<file path="config.mk">
export PLATFORM = asap7
export DESIGN_NAME = datapath_bus
export DESIGN_NICKNAME = d
export VERILOG_FILES = /design/src/rtl/datapath_bus.sv
export SDC_FILE = /design/constraint.sdc
export NUM_CORES = 1
export LEC_CHECK = 0
export BUFFER_PORTS_ARGS = -buffer_cell BUFx2_ASAP7_75t_R
export CAP_MARGIN = 20
export CORE_AREA = 1 1 33 33.2
export CORNER = WC
export DETAILED_ROUTE_END_ITERATION = 8
export DIE_AREA = 0 0 34 34.2
export HOLD_SLACK_MARGIN = 10.0
export MAX_ROUTING_LAYER = M5
export PLACE_DENSITY = 0.54
export SLEW_MARGIN = 20
export SYNTH_ARGS = -nofsm -noshare
export SYNTH_HDL_FRONTEND = slang
export SYNTH_SLANG_ARGS = --single-unit
</file>
<file path="constraint.sdc">
# times in ps, capacitances in fF
create_clock -name clk -period 2620 [get_ports clk]
set_clock_uncertainty 20 [all_clocks]
set_input_delay 131 -clock clk [delete_from_list [all_inputs] [get_ports clk]]
set_output_delay 131 -clock clk [all_outputs]
set_load 1 [all_outputs]
</file>
<file path="src/rtl/datapath_bus.sv">
// datapath_bus: 16-bit accumulator datapath around a single shared bus.
// All registers load from the bus on the rising clock edge; the control unit
// (external) drives the strobes from its falling-edge state machine.
//
// Ports:
//   clk            rising-edge datapath clock
//   rst_n          asynchronous active-low reset
//   write_enable   [16:0] register load strobes (bit map below)
//   read_enable    [4:0]  bus source select code
//   increment      [5:0]  increment strobes: PC, AC, STXY, STXZ, R, R3
//   alu            [2:0]  ALU op: 1 ADD, 2 MUL, 3 SUB, 4 SFTR, 5 SFTL, else no-op
//   ins_mem_data   [15:0] instruction memory read data (address pc)
//   data_mem_rdata [15:0] data memory read data (address ar)
//   instruction    [15:0] IR contents
//   Z                     zero flag, updated only by ALU_AC loads
//   pc, ar         [15:0] memory addresses
//   data_mem_wdata [15:0] equal to bus
//   data_mem_we           equal to write_enable[0]
//   bus            [15:0] current bus value
//   ac             [15:0] accumulator
//
// write_enable: 0 DATA_MEM, 1 ALU_AC, 2 IR_PC, 3 IR, 4 AR, 5 X, 6 Y, 7 ZR,
//               8 STXY, 9 STYZ, 10 STXZ, 11 R, 12 R1, 13 R2, 14 R3, 15 DR, 16 AC
module datapath_bus (
    input  logic        clk,
    input  logic        rst_n,
    input  logic [16:0] write_enable,
    input  logic [4:0]  read_enable,
    input  logic [5:0]  increment,
    input  logic [2:0]  alu,
    input  logic [15:0] ins_mem_data,
    input  logic [15:0] data_mem_rdata,
    output logic [15:0] instruction,
    output logic        Z,
    output logic [15:0] pc,
    output logic [15:0] ar,
    output logic [15:0] data_mem_wdata,
    output logic        data_mem_we,
    output logic [15:0] bus,
    output logic [15:0] ac
);

    logic [15:0] pc_q, ir_q, ar_q, ac_q, x_q, y_q, zr_q;
    logic [15:0] stxy_q, styz_q, stxz_q, r_q, r1_q, r2_q, r3_q, dr_q;
    logic [15:0] alu_res_q, alu_res_d;
    logic        z_q;
    logic        alu_valid;

    // Bus source mux; unused codes read as zero.
    always_comb begin
        bus = 16'h0000;
        case (read_enable)
            5'd1:    bus = ins_mem_data;
            5'd2:    bus = data_mem_rdata;
            5'd3:    bus = pc_q;
            5'd4:    bus = ir_q;
            5'd5:    bus = ar_q;
            5'd6:    bus = ac_q;
            5'd7:    bus = x_q;
            5'd8:    bus = y_q;
            5'd9:    bus = zr_q;
            5'd10:   bus = stxy_q;
            5'd11:   bus = styz_q;
            5'd12:   bus = stxz_q;
            5'd13:   bus = r_q;
            5'd14:   bus = r1_q;
            5'd15:   bus = r2_q;
            5'd16:   bus = r3_q;
            5'd17:   bus = dr_q;
            default: bus = 16'h0000;
        endcase
    end

    // Next ALU result from the pre-edge ac and bus; truncated to 16 bits.
    always_comb begin
        alu_res_d = alu_res_q;
        alu_valid = 1'b1;
        case (alu)
            3'd1:    alu_res_d = ac_q + bus;
            3'd2:    alu_res_d = ac_q * bus;
            3'd3:    alu_res_d = ac_q - bus;
            3'd4:    alu_res_d = ac_q >> 1;
            3'd5:    alu_res_d = ac_q << 1;
            default: alu_valid = 1'b0;
        endcase
    end

    always_ff @(posedge clk or negedge rst_n) begin
        if (!rst_n) begin
            pc_q      <= 16'h0000;
            ir_q      <= 16'h0000;
            ar_q      <= 16'h0000;
            ac_q      <= 16'h0000;
            x_q       <= 16'h0000;
            y_q       <= 16'h0000;
            zr_q      <= 16'h0000;
            stxy_q    <= 16'h0000;
            styz_q    <= 16'h0000;
            stxz_q    <= 16'h0000;
            r_q       <= 16'h0000;
            r1_q      <= 16'h0000;
            r2_q      <= 16'h0000;
            r3_q      <= 16'h0000;
            dr_q      <= 16'h0000;
            alu_res_q <= 16'h0000;
            z_q       <= 1'b0;
        end else begin
            if (write_enable[3])  ir_q  <= bus;
            if (write_enable[4])  ar_q  <= bus;
            if (write_enable[5])  x_q   <= bus;
            if (write_enable[6])  y_q   <= bus;
            if (write_enable[7])  zr_q  <= bus;
            if (write_enable[9])  styz_q <= bus;
            if (write_enable[12]) r1_q  <= bus;
            if (write_enable[13]) r2_q  <= bus;
            if (write_enable[15]) dr_q  <= bus;

            // Loads win over increments on the same register.
            if (write_enable[2])      pc_q <= {8'h00, ir_q[7:0]};
            else if (increment[0])    pc_q <= pc_q + 16'd1;

            if (write_enable[8])      stxy_q <= bus;
            else if (increment[2])    stxy_q <= stxy_q + 16'd1;

            if (write_enable[10])     stxz_q <= bus;
            else if (increment[3])    stxz_q <= stxz_q + 16'd1;

            if (write_enable[11])     r_q <= bus;
            else if (increment[4])    r_q <= r_q + 16'd1;

            if (write_enable[14])     r3_q <= bus;
            else if (increment[5])    r3_q <= r3_q + 16'd1;

            // Z tracks only ALU results reaching ac.
            if (write_enable[16]) begin
                ac_q <= bus;
            end else if (write_enable[1]) begin
                ac_q <= alu_res_q;
                z_q  <= (alu_res_q == 16'h0000);
            end else if (increment[1]) begin
                ac_q <= ac_q + 16'd1;
            end

            if (alu_valid) alu_res_q <= alu_res_d;
        end
    end

    assign instruction    = ir_q;
    assign Z              = z_q;
    assign pc             = pc_q;
    assign ar             = ar_q;
    assign ac             = ac_q;
    assign data_mem_wdata = bus;
    assign data_mem_we    = write_enable[0];

endmodule

</file>
==> metrics, run 1 <==
status=finished clean; sequential element share of the synthesized area=33.2%; Req. time, crit path=2713 ps; CTS Sinks=257; syn_area_per_cell=0.134 sq um; M4 wire len=1150 um; fraction of registers with async set/reset=100%; die height=34.2 um; post-route setup slack=664 ps; kind of critical path=primary input to register; global-route wire length before repair=14200 um; Starting Density=28.8%; Cell Area, Synth=294 sq um; H-tree Lvls=1; CP Max Fanout=27; wirelength, routed=10300 um; Yosys reg bits=257; Fin Setup TNS=0 ps; YS warnings=1; Final Net Count=2654; Worst-Margin Slew=255 ps; ANT cells=0; worst skew pair latency=138 ps; CTS tree=done; M3 WL=5120 um; CTS root buf=BUFx8; Iteration-0 DRC Markers=636; num rows=118; Syn-to-layout area delta=11.0%; cell mode on critical path=MAJx2; RSZ-0062 raised after global routing=false; crit path max-delay cell type=OR3x1; top_reg_cell synth=DFFASRHQNx1; Hold Vio Cnt, Final=0; Total GRT Usage=13.3%; M2 Wirelength=3870 um; leakage=3.31 uW; CTS-repair resized insts=0; DRC=0; CP Capture Type=register; Peak VDD IR=0.634 mV; I/O pin count=163; drt first pass iters=4; Via Count=23500; CTS Buffer Depth=3; Setup violations, final=0; Core Util, Final=32.0%; DP Wirelength=7660 um; port bufs=160; CP Launch Type=primary input; area of the core=1020 sq um; share of layout cells above drive strength 1=38.8%; Synth Instances=2185; Clk pin slew, worst setup/hold paths=23 ps; Overflow after GRT=0; Worst Hold Class=primary input to asynchronous set/reset pin; pre-CTS setup slack=565 ps; crit path time final=1956 ps; Max-Cap Viols=0; Slew Limit Fails=0; final hold slack=15.8 ps; largest net degree at the start of global routing=70; die footprint=1160 sq um; max frequency=511 MHz; Avg WL per Cell=3.66 um; Critical Path Max Stage Delay=129 ps; number of global-route vias before repair=19600; PwrDens=1320 nW/um^2; Die X=34 um; synth unique cells=46; RD Place Congestion=0.753; period utilization=74.6%; CTS Buf Count=18; arrival time at the worst endpoint=2049 ps; routed vias/inst=8.33; ANT nets after route=0; relative slew slack=20.4%
## worst max-delay path: cells and delay by family
kind            cells  cell delay [ps]
compound gates      4              199
fa+ha+maj          12              734
xor+xnor            4              238
simple gates        6              515
buf+inv             4              208
## worst paths after layout
path,start,end,slack (ps),depth (start not counted)
setup reg to reg,ac[2]$_DFFE_PN0P_,alu_res_q[15]$_DFFE_PN0P_,791,28
hold reg to reg,alu_res_q[4]$_DFFE_PN0P_,alu_res_q[4]$_DFFE_PN0P_,72,1
max in group asynchronous,rst_n,stxy_q[11]$_DFFE_PN0P_,2178,4
setup / recovery,read_enable[3],alu_res_q[15]$_DFFE_PN0P_,664,30
min in group clk,write_enable[15],dr_q[6]$_DFFE_PN0P_,34,3
hold / removal,rst_n,x_q[15]$_DFFE_PN0P_,16,2
## what timing repair did
action	in CTS	in global routing
hold buffers	2	0
hold endpoints to repair	67	0
setup buffers	0	0
## kinds of logic (layout without fill, tap and decap cells)
kind of cell,after synthesis,after routing,synth area share [%]
flip-flops,257,257,33.2
XOR/XNOR,151,151,8.26
AO/OA/AOI/OAI,571,571,22.4
other,1,257,0.0149
buffers and inverters,401,478,7.77
adder cells (fa/ha/maj),112,112,7.02
AND/OR/NAND/NOR,692,692,21.4
## synthesized netlist by cell type (46+ instances only)
library cell / count / area (sq um)
AND2x2: 153 / 13.4
AND3x1: 57 / 4.99
AO21x1: 123 / 10.8
BUFx2: 153 / 11.2
DFFASRHQNx1: 257 / 97.4
FAx1: 81 / 16.5
INVx1: 232 / 10.1
NAND2x1: 222 / 19.4
NOR2x1: 50 / 4.37
OA21x2: 194 / 19.8
OA22x2: 80 / 11.7
OR2x2: 46 / 4.02
OR3x1: 71 / 6.21
XNOR2x2: 107 / 17.2
## layer usage
layer  share of wire [%]  track usage (%)  vias up
M7                     0                -        -
M6                     0                -        0
M5                   1.6             1.11        0
M4                    11             2.30      169
M3                    50             21.2     1937
M2                    38             25.2    13800
M1                     -                -     7583
## cell type report
cell class | instances | area (sq um)
tie | 257 | 11.2
clock buffer | 26 | 6.55
multi-input combinational | 1526 | 173
sequential | 257 | 97.4
timing repair buffer | 214 | 17.1
fill | 4674 | 693
inverter | 234 | 10.5
tap | 296 | 8.63
clock inverter | 4 | 1.05
## sequential cells by signal, summed over array words and instances (netlist names), 16 cells and up
register,flops
stxz_q,16
alu_res_q,16
stxy_q,16
instruction,16
r_q,16
ar,16
r2_q,16
y_q,16
x_q,16
dr_q,16
r1_q,16
ac,16
zr_q,16
r3_q,16
styz_q,16
pc,16
## placed cells by master, fill, tap and decap left out, drive strengths merged, types with 50 or more instances in the layout
cell type	count
INV	236
AND3	58
FA	81
AO21	123
AND2	155
DFFASRHQN	257
XNOR2	110
NAND2	222
TIEHI	257
OA21	194
BUF	240
OA22	80
NOR2	50
OR3	71
## power by group
| group | switching, uW | internal [uW] | leakage (uW) |
|---|---|---|---|
| registers | 19.8 | 94.4 | 0.595 |
| logic | 119 | 115 | 2.56 |
| clock network | 36.6 | 42.2 | 0.152 |
## per-stage QoR
step           instance area [sq um]  power (uW)  std cells
6_report                         326         431       2814
5_1_grt                          326         444       2814
4_1_cts                          324         431       2808
3_5_place_dp                     317         352       2776
3_3_place_gp                     316         351       2774
2_1_floorplan                    305         307       2441
Power figures use the tool's default switching activity.
==> run 2: changes to the inputs <==
--- a/config.mk
+++ b/config.mk
@@ -5,15 +5,16 @@
 export SDC_FILE = /design/constraint.sdc
 export NUM_CORES = 1
 export LEC_CHECK = 0
+export ABC_AREA = 1
 export BUFFER_PORTS_ARGS = -buffer_cell BUFx2_ASAP7_75t_R
 export CAP_MARGIN = 20
-export CORE_AREA = 1 1 33 33.2
+export CORE_AREA = 1 1 35.2 35.4
 export CORNER = WC
 export DETAILED_ROUTE_END_ITERATION = 8
-export DIE_AREA = 0 0 34 34.2
+export DIE_AREA = 0 0 36.2 36.4
 export HOLD_SLACK_MARGIN = 10.0
 export MAX_ROUTING_LAYER = M5
-export PLACE_DENSITY = 0.54
+export PLACE_DENSITY = 0.56
 export SLEW_MARGIN = 20
 export SYNTH_ARGS = -nofsm -noshare
 export SYNTH_HDL_FRONTEND = slang
==> constraint.sdc (replaced) <==
# times in ps, capacitances in fF
create_clock -name clk -period 1640 [get_ports clk]
set_clock_uncertainty 20 [all_clocks]
set_input_delay 82 -clock clk [delete_from_list [all_inputs] [get_ports clk]]
set_output_delay 82 -clock clk [all_outputs]
set_load 1 [all_outputs]
==> run 2 against run 1 <==
  * Critical path depth shrank 4
  * Count of clock-buffer cells in the layout decreased by 1
  * Cell count increased by 22%
  * Sequential share of layout area is 3.8 points lower
  * Largest power group unchanged
  * Critical endpoint unchanged
==> metrics, run 2 <==
DP Wirelength=8440 um (+10%); Clk pin slew, worst setup/hold paths=24 ps (about the same); hold endpoint=dr_q[12]$_DFFE_PN0P_; top cell type's share of synthesized area=29.0% (-4.2 points); RSZ-0062 raised after global routing=false; sw frac=44.6% (+3.8 points); internal power=291 uW (+15%); Fin Setup TNS=0 ps (unchanged); Via Count=26500 (+13%); sequential element share of the synthesized area=29.0% (-4.2 points); largest net degree at the start of global routing=71 (+1.4%); M4 wire len=1440 um (+25%); Clk pwr share=24.2% (+5.9 points); drt first pass iters=4 (unchanged); max frequency=626 MHz; number of global-route vias before repair=22200 (+13%); Reg2Reg Depth=21 (-25%); RR Startpoint=r3_q[5]$_DFFE_PN0P_; cell mode on critical path=FAx1; Starting Density=28.7% (-0.15 points); CP Max Fanout=14 (-48%); CTS tree=done; leakage=3.91 uW (+18%); Iteration-0 DRC Markers=653 (+2.7%); fraction of registers with async set/reset=100% (unchanged); number of fill cells=5594 (+20%); routed vias/inst=7.75 (-7.0%); multi-input logic area=204 sq um (+18%); RD Place Congestion=0.720 (-4.4%); Setup violations, final=0 (unchanged); die height=36.4 um (+6.4%); crit path max-delay cell type=FAx1; Overflow after GRT=0 (unchanged); crit path time final=1597 ps; M2 Wirelength=4120 um (+6.4%); FF+latch area=97.4 sq um (unchanged); synth unique cells=43 (-6.5%); top_reg_cell synth=DFFASRHQNx1; top cells by area, synth=DFFASRHQNx1 (29%), NOR2x1 (11%), AO21x1 (6.3%); worst hold path depth=2; final instance area=374 sq um (+15%); Peak VDD IR=0.924 mV (+46%); CP Capture Type=register; kind of critical path=primary input to register; Critical Path Max Stage Delay=140 ps (+11 ps); sequential power share=27.5% (+0.9 points); Total GRT Usage=12.8% (-0.54 points); P_sw=237 uW (+35%); Worst Hold Class=primary input to register; Hold Vio Cnt, Final=0 (unchanged); worst skew pair latency=141 ps (+3 ps); ANT nets after route=0 (unchanged); Power Total=531 uW (+23%); Max-Cap Viols=0 (unchanged); M3 WL=5230 um (+2.2%); area of the core=1170 sq um (+15%); CP Launch Type=primary input; num rows=127 (+7.6%); arrival time at the worst endpoint=1667 ps (-381 ps); Cell Area, Synth=336 sq um (+14%); CTS Buffer Depth=3 (unchanged); Yosys reg bits=257 (unchanged); relative slew slack=23.4% (+3.0 points); ANT cells=0 (unchanged); leading area contributor after synthesis=DFFASRHQNx1; commonest cells in the synthesized netlist=INVx1 (438), NOR2x1 (428), DFFASRHQNx1 (257), AO21x1 (243), NAND2x1 (206); area post-placement=362 sq um (+14%); WP buf/inv=4 (unchanged); YS warnings=1 (unchanged); global-route wire length before repair=15400 um (+8.1%); Synth Instances=2691 (+23%); Final Net Count=3236 (+22%); CTS Sinks=257 (unchanged); CTS root buf=BUFx8; FF-to-FF End=alu_res_q[15]$_DFFE_PN0P_; min-delay src=write_enable[15]; setup repair bufs after CTS=0 (unchanged); period utilization=97.4%; status=finished clean; delay-heaviest family, CP=adder cells; syn_area_per_cell=0.125 sq um (-7.2%); H-tree Lvls=1 (unchanged); CTS Buf Count=18 (unchanged); commonest non-fill, non-tap cell in the layout=INVx1; DRC=0 (unchanged); Die X=36.2 um (+6.5%); I/O pin count=163 (unchanged); Syn-to-layout area delta=11.4%; Comb pwr share=48.3% (-6.8 points); share of layout cells above drive strength 1=20.1% (-19 points); R2R setup slack=107 ps (-684 ps); port bufs=160 (unchanged); commonest non-fill, non-tap cells in the layout=INVx1 (436), NOR2x1 (428), BUFx2 (258), DFFASRHQNx1 (257), TIEHIx1 (257); PwrDens=1420 nW/um^2 (+7.4%); Core Util, Final=31.9% (-0.047 points); count leader, synth=INVx1; Worst-Margin Slew=245 ps (-9.50 ps); Avg WL per Cell=3.23 um (-12%); Req. time, crit path=1711 ps (-1002 ps); Slew Limit Fails=0 (unchanged); wirelength, routed=11000 um (+7.1%); die footprint=1320 sq um (+13%)
run 2: changes by cell type after synthesis, sizes merged, moves of 60 or more:
cell | previous run | this run
NOR2 | 50 | 447
INV | 234 | 451
OA21 | 194 | 45
AO21 | 123 | 243
NOR3 | 1 | 101
XNOR2 | 110 | 10
OA22 | 80 | 0
AND2 | 155 | 78
NAND3 | 2 | 76
XOR2 | 41 | 101
run 2: how the worst max path moves through the flow:
stage                                      endpoint           start  cells after the start
after floorplan           alu_res_q[15]$_DFFE_PN0P_  read_enable[0]                     29
after global placement    alu_res_q[15]$_DFFE_PN0P_  read_enable[0]                     26
after detailed placement  alu_res_q[15]$_DFFE_PN0P_  read_enable[0]                     26
after CTS                 alu_res_q[15]$_DFFE_PN0P_  read_enable[0]                     26
after global routing      alu_res_q[15]$_DFFE_PN0P_  read_enable[0]                     26
final                     alu_res_q[15]$_DFFE_PN0P_  read_enable[3]                     26
run 2: cells by family (layout without fill, tap and decap cells):
kind of cell	Yosys count	after routing	synth area share (%)
buf+inv	618	773	10.1
xor+xnor	111	111	5.30
simple gates	1057	1057	32.4
other cells	1	257	0.0130
flops	257	257	29.0
compound gates	562	562	18.1
fa+ha+maj	85	85	5.08
run 2: metrics by stage:
stage	hold slack, ps	instances	worst slack (ps)
after global placement	69.8	3349	-70.5
after CTS	10.9	3412	53.9
after floorplan	33.8	2947	47.3
final	17.1	3420	43.2
after detailed placement	69.6	3349	-78.8
after global routing	11.0	3420	6.95
run 2: layer usage:
| layer | global-route usage (%) | part of all wire (%) | vias up |
|---|---|---|---|
| M6 | - | 0 | 0 |
| M7 | - | 0 | - |
| M4 | 2.66 | 13 | 186 |
| M3 | 19.6 | 47 | 2056 |
| M2 | 24.2 | 37 | 15200 |
| M5 | 1.41 | 2.3 | 0 |
| M1 | - | - | 9055 |
run 2: what timing repair did:
item | in CTS | in global routing
hold endpoints to repair | 156 | 6
hold buffers | 31 | 1
endpoints found under the setup margin | 0 | 1
run 2: power by group through the flow:
stage	registers (uW)	logic [uW]	clock network, uW
after floorplan	141	207	0
after global placement	148	253	0
after detailed placement	147	253	0
after CTS	146	255	129
after global routing	147	269	133
final	146	257	128
run 2: final cells by class:
type | instances | share of cell area [%]
multi-input combinational | 1815 | 54.7
sequential | 257 | 26.1
timing repair buffer | 290 | 6.32
inverter | 451 | 5.36
tie | 257 | 3.01
tap | 318 | 2.48
clock buffer | 25 | 1.72
clock inverter | 7 | 0.371
